===== src/rtl/alu_result_buffer.sv =====
// alu_result_buffer: queues signed ALU results in a show-ahead FIFO with flag tagging and a sticky overflow.
// Define ALU_RES_STATS_EN to build the saturating drop counter; otherwise drop_cnt is tied to zero.
module alu_result_buffer #(
    parameter int OUTPUT_WIDTH = 6,
    parameter int DEPTH        = 4,
    parameter int MAXPOSOP     = 30,
    parameter int MAXNEGOP     = -30,
    parameter int CNT_WIDTH    = 8
) (
    input  logic                         clk,
    input  logic                         rst_n,
    input  logic                         in_valid,
    input  logic [OUTPUT_WIDTH-1:0]      in_data,
    output logic                         out_valid,
    input  logic                         out_ready,
    output logic [OUTPUT_WIDTH-1:0]      out_data,
    output logic [2:0]                   out_flags,
    output logic [$clog2(DEPTH):0]       level,
    output logic                         ovf,
    input  logic                         ovf_clr,
    output logic [CNT_WIDTH-1:0]         drop_cnt
);
    localparam int AW = $clog2(DEPTH);
    localparam int LW = AW + 1;

    logic [OUTPUT_WIDTH-1:0] mem [DEPTH];
    logic [AW-1:0]           rd_ptr;
    logic [AW-1:0]           wr_ptr;
    logic                    pop;
    logic                    push;
    logic                    drop;

    // A full FIFO still accepts a write when the head leaves in the same cycle.
    assign pop       = out_valid & out_ready;
    assign push      = in_valid & ((level < LW'(DEPTH)) | pop);
    assign drop      = in_valid & ~push;
    assign out_valid = level != '0;
    assign out_data  = mem[rd_ptr];

    always_comb begin
        out_flags[0] = out_data == '0;
        out_flags[1] = out_data[OUTPUT_WIDTH-1];
        out_flags[2] = (out_data == OUTPUT_WIDTH'(MAXPOSOP)) | (out_data == OUTPUT_WIDTH'(MAXNEGOP));
    end

    always_ff @(posedge clk) begin
        if (push) mem[wr_ptr] <= in_data;
    end

    always_ff @(posedge clk or negedge rst_n) begin
        if (!rst_n) begin
            rd_ptr <= '0;
            wr_ptr <= '0;
            level  <= '0;
            ovf    <= 1'b0;
        end else begin
            rd_ptr <= rd_ptr + AW'(pop);
            wr_ptr <= wr_ptr + AW'(push);
            level  <= level + LW'(push) - LW'(pop);
            ovf    <= drop ? 1'b1 : (ovf_clr ? 1'b0 : ovf);
        end
    end

`ifdef ALU_RES_STATS_EN
    always_ff @(posedge clk or negedge rst_n) begin
        if (!rst_n)
            drop_cnt <= '0;
        else if (ovf_clr)
            drop_cnt <= CNT_WIDTH'(drop);
        else if (drop && drop_cnt != '1)
            drop_cnt <= drop_cnt + 1'b1;
    end
`else
    assign drop_cnt = '0;
`endif
endmodule

===== config.mk =====
export PLATFORM = asap7
export DESIGN_NAME = alu_result_buffer
export DESIGN_NICKNAME = d
export VERILOG_FILES = /design/src/rtl/alu_result_buffer.sv
export SDC_FILE = /design/constraint.sdc
export NUM_CORES = 1
export LEC_CHECK = 0
export BUFFER_PORTS_ARGS = -buffer_cell BUFx2_ASAP7_75t_R
export CELL_PAD_IN_SITES_DETAIL_PLACEMENT = 2
export CELL_PAD_IN_SITES_GLOBAL_PLACEMENT = 2
export CORE_MARGIN = 2
export CORE_UTILIZATION = 38
export CORNER = TC
export DETAILED_ROUTE_END_ITERATION = 16
export GPL_ROUTABILITY_DRIVEN = 0
export GPL_TIMING_DRIVEN = 0
export MAX_ROUTING_LAYER = M5
export PLACE_DENSITY = 0.95
export SYNTH_ARGS = -nofsm -noshare
export SYNTH_HDL_FRONTEND = slang
export SYNTH_SLANG_ARGS = --single-unit

===== constraint.sdc =====
# times in ps, capacitances in fF
create_clock -name clk -period 740 [get_ports clk]
set_clock_uncertainty 20 [all_clocks]
set_input_delay 37 -clock clk [delete_from_list [all_inputs] [get_ports clk]]
set_output_delay 37 -clock clk [all_outputs]
set_load 0.5 [all_outputs]

==> results of run 1 <==
## sequential cells by signal, summed over array words and instances, names as in the netlist
register / flops
level: 3
ovf: 1
mem: 24
wr_ptr: 2
rd_ptr: 2
## where the power goes
part	internal, W	switching [W]	leakage, nW
sequential	0.0000960	0.0000199	6.92
combinational	0.0000905	0.0000748	14.1
clock	0.0000131	0.0000175	0.682
total	0.000199	0.000112	21.7
## logic make-up after synthesis
| group | share of synthesized area |
|---|---|
| compound gates | 0.205 |
| buf+inv | 0.112 |
| xor+xnor | 0.0204 |
| other cells | 0.00371 |
| simple gates | 0.219 |
| fa+ha+maj | 0.0142 |
| flops | 0.425 |
## cell usage after synthesis (2+ instances only)
library cell	number
OR3x1_ASAP7_75t_R	4
NOR2x1_ASAP7_75t_R	16
AO21x1_ASAP7_75t_R	21
NOR3x1_ASAP7_75t_R	2
AND3x1_ASAP7_75t_R	4
BUFx2_ASAP7_75t_R	14
OR4x1_ASAP7_75t_R	2
XNOR2x2_ASAP7_75t_R	3
BUFx3_ASAP7_75t_R	4
NAND2x1_ASAP7_75t_R	17
OR2x2_ASAP7_75t_R	6
OA21x2_ASAP7_75t_R	10
DFFHQNx1_ASAP7_75t_R	24
OAI21x1_ASAP7_75t_R	2
INVx1_ASAP7_75t_R	22
OA211x2_ASAP7_75t_R	11
AOI21x1_ASAP7_75t_R	3
AND2x2_ASAP7_75t_R	5
DFFASRHQNx1_ASAP7_75t_R	8
## per-layer routing
layer	vias to the layer above	GRT usage	part of all wire	wire length (um)
M1	689	-	-	-
M2	925	0.0982	0.39	213
M3	60	0.107	0.50	274
M4	22	0.0195	0.064	35
M5	0	0.0198	0.047	26
M6	0	-	0	0
M7	-	-	0	0
## final cells by class
| type | instances | area (um2) |
|---|---|---|
| clock buffer | 8 | 0.671 |
| buffer | 20 | 1.63 |
| sequential | 32 | 10.0 |
| multi-input combinational | 110 | 10.8 |
| tap | 56 | 1.63 |
| fill | 422 | 29.6 |
| timing repair buffer | 36 | 2.62 |
| inverter | 23 | 1.02 |
| tie | 16 | 0.700 |
## what timing repair did
item / in CTS / in global routing
hold endpoints to repair: 31 / 0
resized for setup: 0 / 0
hold buffers: 13 / 0
## worst paths after layout
path                            start            to  slack (ps)  cells past startpoint
setup reg to reg             level[2]     mem[1][4]         451                      6
hold reg to reg             mem[1][2]     mem[1][2]          34                      1
hold / removal                  rst_n     wr_ptr[1]           3                      4
setup / recovery            rd_ptr[0]  out_flags[0]         342                      8
min in group clk           in_data[4]     mem[0][4]           4                      3
max in group asynchronous       rst_n     rd_ptr[1]         679                      4
## critical path: cells and delay by family (launching register included)
kind                   cells  cell delay (ps)
AOI/OAI and AO/OA          2               42
buffers and inverters      4              103
DFF                        1               86
and+or+nand+nor            2               56
## metrics by stage
stage,area (um2),power [W],instances,hold slack [ps]
floorplan,24.2,0.000248,201,-4.16
global placement,27.5,0.000279,280,17.7
detailed placement,27.5,0.000283,280,18.2
CTS,29.1,0.000314,301,2.51
global route,29.1,0.000326,301,0.890
finish,29.1,0.000312,301,3.41
## layout by cell type (no fill, tap or decap)
master                   synthesis  routed
TIELOx1_ASAP7_75t_R              1       8
MAJx2_ASAP7_75t_R                1       1
AOI21x1_ASAP7_75t_R              3       3
OA21x2_ASAP7_75t_R              10      10
AND4x1_ASAP7_75t_R               1       1
INVx2_ASAP7_75t_R                1       1
OR4x1_ASAP7_75t_R                2       2
NOR3x1_ASAP7_75t_R               2       2
AO21x1_ASAP7_75t_R              21      21
AND2x2_ASAP7_75t_R               5       5
NOR2x1_ASAP7_75t_R              16      16
OA211x2_ASAP7_75t_R             11      11
BUFx4f_ASAP7_75t_R               1       3
BUFx6f_ASAP7_75t_R               1       1
XNOR2x2_ASAP7_75t_R              3       3
INVx1_ASAP7_75t_R               22      22
AND3x1_ASAP7_75t_R               4       4
AO32x1_ASAP7_75t_R               1       1
OAI21x1_ASAP7_75t_R              2       2
NAND2x1_ASAP7_75t_R             17      17
BUFx2_ASAP7_75t_R               14      56
BUFx3_ASAP7_75t_R                4       4
DFFHQNx1_ASAP7_75t_R            24      24
OR2x2_ASAP7_75t_R                6       6
DFFASRHQNx1_ASAP7_75t_R          8       8
OR3x1_ASAP7_75t_R                4       4
TIEHIx1_ASAP7_75t_R              1       8
FAx1_ASAP7_75t_R                 1       1
==> results.txt, run 1 <==
----------------------------------------------------
[Outcome]
  Run status ... complete, no violations

[Critical path]
  Worst path slowest cell ... DFFASRHQNx1_ASAP7_75t_R
  Type of the setup path with the least slack ... register to output port
  Critical path arrival ... 341 ps
  Crit. End Element ... output port
  CP Cell Sequence ... BUFx3 > INVx1 > OAI21x1 > AOI21x1 > INVx2 > OR4x1 > NOR3x1 > BUFx2
  Req. time, crit path ... 683 ps
  CP Launch Type ... register
  Max stage delay on crit path ... 86 ps
  Largest fanout of any net on the critical path ... 10

[Pwr]
  Total leakage power ... 21.7 nW
  IR Drop Worst-Case VDD ... 0.00189 V
  Cell area power density ... 10,700 mW/mm2

[Timing]
  Worst setup slack after layout ... 342 ps
  Clock period minus worst slack ... 398 ps
  Setup Viol. Count Final ... 0
  Fin. Hold Viols ... 0
  Worst slew margin ... 0.808
  Timing-limited maximum frequency ... 2510 MHz
  TNS Setup ... 0 ps
  Final critical-path share of the clock period ... 0.538
  Setup repair after global routing missed its margin ... no
  Final slew viol count ... 0
  Pin slew with the least headroom to its limit ... 61.6 ps

[Detailed routing]
  Count of vias placed by the detailed router ... 1,696
  Detailed-route DRC error count ... 0
  Detailed Route WL ... 550 um
  Antenna viol nets, final ... 0
  Via density per instance ... 5.63
  DRC marker count from the first detailed-route iteration ... 37
  Number of iterations in the first detailed-routing pass ... 3
  Post-detailed-route wirelength per cell ... 1.83 um

[Place]
  Worst slack, placed ... 402 ps
  Count of input and output buffers ... 23
  Half-perimeter wire length after placement ... 419 um

[Clock network]
  CTS tree ... done
  Post-CTS Repair Setup Buffers ... 0
  Total clock buffers created by CTS ... 5
  Deepest clock path buffer count ... 2
  Latest clock arrival within the worst-skew pair ... 52 ps
  Clock Sink Count ... 32
  Buffer type at the clock tree root ... BUFx2_ASAP7_75t_R
  Max H-tree Level ... 2
  Clock edge transition at the registers on the reported setup and hold paths ... 31 ps

[Logic synthesis]
  Area of the mapped netlist ... 23.6 um2
  Most common flop cell mapped by yosys ... DFFHQNx1_ASAP7_75t_R
  Largest area contributor in the synthesized netlist ... DFFHQNx1_ASAP7_75t_R
  Synth Area per Inst ... 0.126 um2
  Count of synthesis-stage warnings from yosys ... 1
  Synth area leaders ... DFFHQNx1_ASAP7_75t_R 30%, DFFASRHQNx1_ASAP7_75t_R 13%, AO21x1_ASAP7_75t_R 7.8%, NAND2x1_ASAP7_75t_R 6.3%, NOR2x1_ASAP7_75t_R 5.9%
  Cells after Synth ... 187
  Fraction of the yosys area taken by sequential cells ... 0.425
  Post-synth top area share ... 0.296
  Number of different library cells in the post-synthesis netlist ... 28
  Register bit count reported by yosys ... 32
  Proportion of register bits with asynchronous set or reset after synthesis ... 0.250

[Finish]
  Fin nets ... 256
  Util after Layout ... 0.496
  Ratio of cells with drive above 1 in the final layout ... 0.412
  Area Growth Syn to Fin ... 23.5%
  Number of antenna repair diodes ... 0

[Global routing]
  Total global-route track usage ... 0.0656
  Overall overflow remaining after global route ... 0
  Global-route wire length before repair ... 896 um
  Vias in the first global route ... 1,829
  Largest net degree at the start of global routing ... 11

[Floorplanning]
  Die Y-Extent ... 11.9 um
  Die outline width ... 11.9 um
  Boundary Pins ... 33
  Total core area ... 58.8 um2
  FP Rows ... 28
  Initial standard-cell utilization of the core ... 0.402
  Area of the die ... 141 um2

[Flow run]
  Max capacitance violation total ... 0

[Min path]
  Class of the most critical hold timing path ... primary input to asynchronous set/reset pin

----------------------------------------------------
(Power assumes the default switching activity.)
==> run 2, diff against run 1 <==
--- a/config.mk
+++ b/config.mk
@@ -9,13 +9,13 @@
 export CELL_PAD_IN_SITES_DETAIL_PLACEMENT = 2
 export CELL_PAD_IN_SITES_GLOBAL_PLACEMENT = 2
 export CORE_MARGIN = 2
-export CORE_UTILIZATION = 38
+export CORE_UTILIZATION = 32
 export CORNER = TC
 export DETAILED_ROUTE_END_ITERATION = 16
 export GPL_ROUTABILITY_DRIVEN = 0
 export GPL_TIMING_DRIVEN = 0
 export MAX_ROUTING_LAYER = M5
-export PLACE_DENSITY = 0.95
+export PLACE_DENSITY = 0.89
 export SYNTH_ARGS = -nofsm -noshare
 export SYNTH_HDL_FRONTEND = slang
 export SYNTH_SLANG_ARGS = --single-unit
==> constraint.sdc (replaced) <==
# times in ps, capacitances in fF
create_clock -name clk -period 338 [get_ports clk]
set_clock_uncertainty 20 [all_clocks]
set_input_delay 16.9 -clock clk [delete_from_list [all_inputs] [get_ports clk]]
set_output_delay 16.9 -clock clk [all_outputs]
set_load 0.5 [all_outputs]
==> run 2 against run 1 <==
Net effect: the run now ends with negative setup slack unresolved; wire length is 2.0% higher; register-to-register slack worse by 400 ps; hold slack worse by 0.51 ps; count of clock-buffer cells in the layout is 1 lower; first-iteration DRC count is 89% higher; design area is 6.6% higher; sequential share of layout area is 2.1 points lower; non-clock buffer count is 21 higher; total power is 130% higher; setup slack worse by 360 ps; clock power is 130% higher; highest routed layer unchanged.
==> results.txt, run 2 (synthesis results as in run 1) <==
----------------------------------------------------
[Global routing]
  Vias in the first global route ... 1,857
  Global-route wire length before repair ... 905 um
  Overall overflow remaining after global route ... 0
  Largest net degree at the start of global routing ... 11
  Global Route M2 Usage ... 0.0910
  Total global-route track usage ... 0.0568
  M4 Use GR ... 0.0137
  Most utilized layer in the global route result ... M2
  M3 Usage GRT ... 0.0881

[Timing]
  TNS Setup ... -27.9 ps
  Worst slew margin ... 0.819
  Setup repair after global routing missed its margin ... yes
  Setup Viol. Count Final ... 2
  Final slew viol count ... 0
  Pin slew with the least headroom to its limit ... 57.8 ps
  Worst setup slack after layout ... -15.5 ps
  Fin. Hold Viols ... 0
  Final critical-path share of the clock period ... 1.05
  Timing-limited maximum frequency ... 2830 MHz
  Clock period minus worst slack ... 353 ps

[Floorplanning]
  Initial standard-cell utilization of the core ... 0.331
  FP Rows ... 31
  Die outline width ... 12.6 um
  Total core area ... 71.4 um2
  Area of the die ... 158 um2
  Boundary Pins ... 33
  Die Y-Extent ... 12.6 um

[Critical path]
  Kind of cell adding the most delay to the critical path ... simple AND/OR/NAND/NOR gates
  Max stage delay on crit path ... 81 ps
  Library cell appearing most often on the critical path ... BUFx3_ASAP7_75t_R
  Critical path arrival ... 317 ps
  Critical path buffers and inverters ... 2
  Crit. End Element ... output port
  CP Launch Type ... register
  Req. time, crit path ... 301 ps
  Type of the setup path with the least slack ... register to output port
  Largest fanout of any net on the critical path ... 4
  Worst path slowest cell ... DFFASRHQNx1_ASAP7_75t_R
  CP Cell Sequence ... BUFx3 > NAND2x1 > OA211x2 > OR2x2 > OR4x1 > NOR3x1 > BUFx3

[Place]
  Worst slack, placed ... 11.4 ps
  Half-perimeter wire length after placement ... 390 um
  Count of input and output buffers ... 23

[Pwr]
  IR Drop Worst-Case VDD ... 0.00337 V
  Tot Pwr ... 0.000709 W
  Total leakage power ... 23.8 nW
  Cell area power density ... 22,800 mW/mm2

[Outcome]
  Failing checks ... negative setup slack
  Run status ... finished, violations left

[Finish]
  Ratio of cells with drive above 1 in the final layout ... 0.470
  Area Growth Syn to Fin ... 31.6%
  Number of inserted filler cells in the final layout ... 480
  Leading cell type in the layout, fill and taps excluded ... BUFx2_ASAP7_75t_R
  Fin nets ... 277
  Commonest cells after routing, fill and taps aside ... 72 x BUFx2_ASAP7_75t_R, 24 x DFFHQNx1_ASAP7_75t_R, 20 x INVx1_ASAP7_75t_R, 20 x AO21x1_ASAP7_75t_R, 17 x NAND2x1_ASAP7_75t_R
  Number of antenna repair diodes ... 0
  Number of flip-flops under the largest register name ... 24
  Largest registers ranked by flip-flop count ... mem: 24 flops, level: 3 flops
  Register ranked first by flip-flop count ... mem

[Detailed routing]
  Antenna viol nets, final ... 0
  DRC marker count from the first detailed-route iteration ... 70
  Detailed-route DRC error count ... 0
  Via density per instance ... 5.42
  Count of vias placed by the detailed router ... 1,778
  Detailed Route WL ... 561 um
  Post-detailed-route wirelength per cell ... 1.71 um
  Number of iterations in the first detailed-routing pass ... 3

[Clock network]
  Total clock buffers created by CTS ... 5
  Clock edge transition at the registers on the reported setup and hold paths ... 30 ps
  Max H-tree Level ... 2
  Clock Sink Count ... 32
  Deepest clock path buffer count ... 2
  Buffer type at the clock tree root ... BUFx2_ASAP7_75t_R
  CTS tree ... done
  Latest clock arrival within the worst-skew pair ... 50 ps

[Flow run]
  Max capacitance violation total ... 0

[Min path]
  Class of the most critical hold timing path ... primary input to register

----------------------------------------------------
run 2: cell count changes in the layout (fill, tap and decap cells not counted):
| cell | delta |
|---|---|
| BUFx2_ASAP7_75t_R | +16 |
| BUFx3_ASAP7_75t_R | +4 |
| BUFx4f_ASAP7_75t_R | -2 |
| INVx1_ASAP7_75t_R | -2 |
| INVx2_ASAP7_75t_R | +2 |
| AO21x1_ASAP7_75t_R | -1 |
| AO21x2_ASAP7_75t_R | +1 |
| BUFx10_ASAP7_75t_R | +1 |
| BUFx6f_ASAP7_75t_R | +1 |
| INVx3_ASAP7_75t_R | +1 |
run 2: worst register-to-register path, stage delays in order (launching register included):
cell                     delay, ps
DFFASRHQNx1_ASAP7_75t_R         74
INVx1_ASAP7_75t_R               34
AO21x1_ASAP7_75t_R              35
OR3x1_ASAP7_75t_R               31
BUFx3_ASAP7_75t_R               36
NOR2x1_ASAP7_75t_R              16
BUFx2_ASAP7_75t_R               21
AOI21x1_ASAP7_75t_R             11
run 2: layout make-up:
class	instances	area [um2]	area share
tie cells	16	0.700	0.0225
inverters	23	1.05	0.0338
well taps	62	1.81	0.0582
plain buffers	16	1.37	0.0441
flip-flops and latches	32	10.0	0.323
clock buffers	7	0.642	0.0206
repair buffers	61	4.55	0.146
clock inverters	1	0.0729	0.00235
multi-input cells	110	10.8	0.349
run 2: timing repair:
action,4_1_cts,5_1_grt
endpoints found under the setup margin,3,3
resized for setup,5,2
endpoints found under the hold margin,37,0
gates cloned,1,0
pin swaps,5,4
hold buffers,33,0
setup buffers,2,2
run 2: report_power, final:
| part | internal [W] | switching (W) | total, W |
|---|---|---|---|
| clock network | 0.0000315 | 0.0000393 | 0.0000708 |
| registers | 0.000210 | 0.0000434 | 0.000254 |
| logic | 0.000214 | 0.000171 | 0.000385 |
run 2: worst paths after layout:
path	to	slack (ps)	cells after the start	startpoint
setup / recovery	out_flags[0]	-15	7	rd_ptr[0]
hold / removal	mem[2][1]	3	4	in_data[1]
setup reg to reg	mem[1][2]	51	7	level[2]
hold reg to reg	mem[1][2]	34	1	mem[1][2]
max in group asynchronous	ovf	262	6	rst_n
min in group asynchronous	level[0]	17	6	rst_n
run 2: per-stage QoR:
step           std cells  utilization  hold slack (ps)  cell area (um2)
6_report             328        0.435             2.90             31.1
3_3_place_gp         286        0.388            -2.43             27.7
3_5_place_dp         286        0.388            -2.04             27.7
2_1_floorplan        201            -            -24.3             24.2
4_1_cts              327        0.433             1.72             30.9
5_1_grt              328        0.435            0.266             31.1
run 2: layer usage:
layer  vias up  routed length [um]
M7           -                   0
M5           0                  26
M4          23                  29
M1         731                   -
M6           0                   0
M2         972                 227
M3          52                 277
==> run 3, diff against run 2 <==
==> constraint.sdc (replaced) <==
# times in ps, capacitances in fF
create_clock -name clk -period 338 [get_ports clk]
set_clock_uncertainty 20 [all_clocks]
set_input_delay 33.8 -clock clk [delete_from_list [all_inputs] [get_ports clk]]
set_output_delay 33.8 -clock clk [all_outputs]
set_load 0.5 [all_outputs]
==> run 3 against run 2 <==
Net effect: count of clock-buffer cells in the layout unchanged; sequential share of layout area up 0.84 points; design area down 2.5%; non-clock buffer count down 11; wire length down 7.3%; largest power group unchanged; register-to-register slack better by 5 ps; the run still ends with negative setup slack unresolved; global-route usage down 0.39 points; utilization down 1.1 points; critical endpoint is now out_flags[2].
==> results.txt, run 3 (synthesis results as in run 1) <==
----------------------------------------------------
[Detailed routing]
  Detailed-route DRC error count ... 0
  DRC marker count from the first detailed-route iteration ... 29
  Antenna viol nets, final ... 0
  Detailed Route WL ... 520 um
  Number of iterations in the first detailed-routing pass ... 3
  Post-detailed-route wirelength per cell ... 1.64 um
  Via density per instance ... 5.36
  Count of vias placed by the detailed router ... 1,699

[Pwr]
  Psw ... 0.000246 W
  Tot Pwr ... 0.000695 W
  Total leakage power ... 23.0 nW
  Fraction of power consumed by the clock network ... 0.101
  Fraction of power consumed by sequential logic ... 0.364
  Cell area power density ... 23,000 mW/mm2
  Combinational group share of total power ... 0.535
  Share of total power consumed by net switching ... 0.354
  Design internal power ... 0.000449 W
  IR Drop Worst-Case VDD ... 0.00331 V

[Min path]
  Class of the most critical hold timing path ... primary input to register
  Hold Startpoint ... in_data[0]

[Clock network]
  Total clock buffers created by CTS ... 5
  Clock Sink Count ... 32
  Deepest clock path buffer count ... 2
  Buffer type at the clock tree root ... BUFx2_ASAP7_75t_R
  Max H-tree Level ... 2
  Clock edge transition at the registers on the reported setup and hold paths ... 29 ps
  Latest clock arrival within the worst-skew pair ... 50 ps
  CTS tree ... done

[Finish]
  Ratio of cells with drive above 1 in the final layout ... 0.447
  Area Growth Syn to Fin ... 28.3%
  Leading cell type in the layout, fill and taps excluded ... BUFx2_ASAP7_75t_R
  Register ranked first by flip-flop count ... mem
  Util after Layout ... 0.424
  Number of antenna repair diodes ... 0
  Commonest cells after routing, fill and taps aside ... 60 x BUFx2_ASAP7_75t_R, 24 x DFFHQNx1_ASAP7_75t_R, 20 x INVx1_ASAP7_75t_R, 20 x AO21x1_ASAP7_75t_R, 17 x NAND2x1_ASAP7_75t_R
  Number of inserted filler cells in the final layout ... 472
  Largest registers ranked by flip-flop count ... mem: 24 flops, level: 3 flops
  Fin nets ... 266
  Number of flip-flops under the largest register name ... 24
  Final instance count without filler cells ... 317

[Critical path]
  Max stage delay on crit path ... 81 ps
  Type of the setup path with the least slack ... register to output port
  Critical path arrival ... 313 ps
  Largest fanout of any net on the critical path ... 5
  Crit. End Element ... output port
  CP Cell Sequence ... BUFx6f > NAND2x1 > OA211x2 > AOI21x1 > BUFx3 > NOR3x1 > OA211x2 > BUFx3
  CP Launch Type ... register
  Setup crit start ... rd_ptr[0]
  Worst path slowest cell ... DFFASRHQNx1_ASAP7_75t_R
  Reg-to-reg startpoint ... level[2]
  Req. time, crit path ... 284 ps

[Place]
  Post-placement cell count ... 286
  Half-perimeter wire length after placement ... 390 um
  Count of input and output buffers ... 23

[Timing]
  Final critical-path share of the clock period ... 1.08
  Clock period minus worst slack ... 367 ps
  Setup Viol. Count Final ... 2
  Pin slew with the least headroom to its limit ... 57.8 ps
  TNS Setup ... -55.2 ps
  Final slew viol count ... 0
  Worst slew margin ... 0.819
  Worst setup slack after layout ... -28.6 ps
  Timing-limited maximum frequency ... 2730 MHz
  Fin. Hold Viols ... 0
  Setup repair after global routing missed its margin ... yes

[Floorplanning]
  Area of the die ... 158 um2
  Total core area ... 71.4 um2
  Die outline width ... 12.6 um
  Die Y-Extent ... 12.6 um
  FP Rows ... 31
  Initial standard-cell utilization of the core ... 0.331
  Boundary Pins ... 33

[Flow run]
  Max capacitance violation total ... 0

[Global routing]
  Global-route wire length before repair ... 847 um
  Largest net degree at the start of global routing ... 11
  Overall overflow remaining after global route ... 0
  Vias in the first global route ... 1,751
  Total global-route track usage ... 0.0529

[Outcome]
  Failing checks ... negative setup slack
  Run status ... finished, violations left

----------------------------------------------------
run 3: power groups by stage:
stage / Clock [W] / Combinational [W] / Sequential, W
floorplan: 0 / 0.000288 / 0.000254
global placement: 0 / 0.000353 / 0.000258
detailed placement: 0 / 0.000358 / 0.000260
CTS: 0.0000712 / 0.000363 / 0.000253
global route: 0.0000746 / 0.000395 / 0.000258
finish: 0.0000700 / 0.000372 / 0.000253
run 3: final cells by class:
| type | count | area [um2] | share of cell area |
|---|---|---|---|
| Tie cell | 16 | 0.700 | 0.0231 |
| Inverter | 23 | 1.05 | 0.0347 |
| Clock buffer | 7 | 0.642 | 0.0212 |
| Clock inverter | 1 | 0.0729 | 0.00241 |
| Sequential cell | 32 | 10.0 | 0.331 |
| Buffer | 16 | 1.37 | 0.0453 |
| Tap cell | 62 | 1.81 | 0.0597 |
| Multi-Input combinational cell | 110 | 10.8 | 0.358 |
| Timing Repair Buffer | 50 | 3.76 | 0.124 |
run 3: final timing paths:
check / end / slack, ps / cells after the start
setup / recovery: out_flags[2] / -29 / 8
min in group asynchronous: level[1] / 17 / 5
max in group asynchronous: rd_ptr[0] / 262 / 5
hold / removal: mem[0][0] / 4 / 3
hold reg to reg: mem[1][2] / 34 / 1
setup reg to reg: mem[1][4] / 56 / 6
run 3: per-stage QoR:
stage	hold WS (ps)	setup WS (ps)	area (um2)
detailed placement	14.9	-5.51	27.7
floorplan	-7.36	40.6	24.2
finish	3.61	-28.6	30.3
CTS	0.0159	-34.1	29.9
global placement	14.5	0.409	27.7
global route	1.58	-40.5	30.3
run 3: critical path: cells and delay by family, from the launching register on:
family	cells	cell delay, ps
buf+inv	3	72
flops	1	81
simple gates	2	18
compound gates	3	91
run 3: routing by layer:
| metal | wire, um | track usage | up-vias | part of all wire |
|---|---|---|---|---|
| M1 | - | - | 709 | - |
| M2 | 210 | 0.0851 | 910 | 0.40 |
| M3 | 251 | 0.0803 | 57 | 0.48 |
| M4 | 30 | 0.0128 | 23 | 0.058 |
| M5 | 27 | 0.0201 | 0 | 0.052 |
| M6 | 0 | - | 0 | 0 |
| M7 | 0 | - | - | 0 |
run 3: what timing repair did:
| action | in CTS | in global routing |
|---|---|---|
| hold buffers | 20 | 2 |
| gates cloned | 1 | 0 |
| pin swaps | 5 | 4 |
| setup buffers | 2 | 3 |
| setup endpoints to repair | 5 | 4 |
| hold endpoints to repair | 34 | 2 |
| gates resized for setup | 6 | 2 |
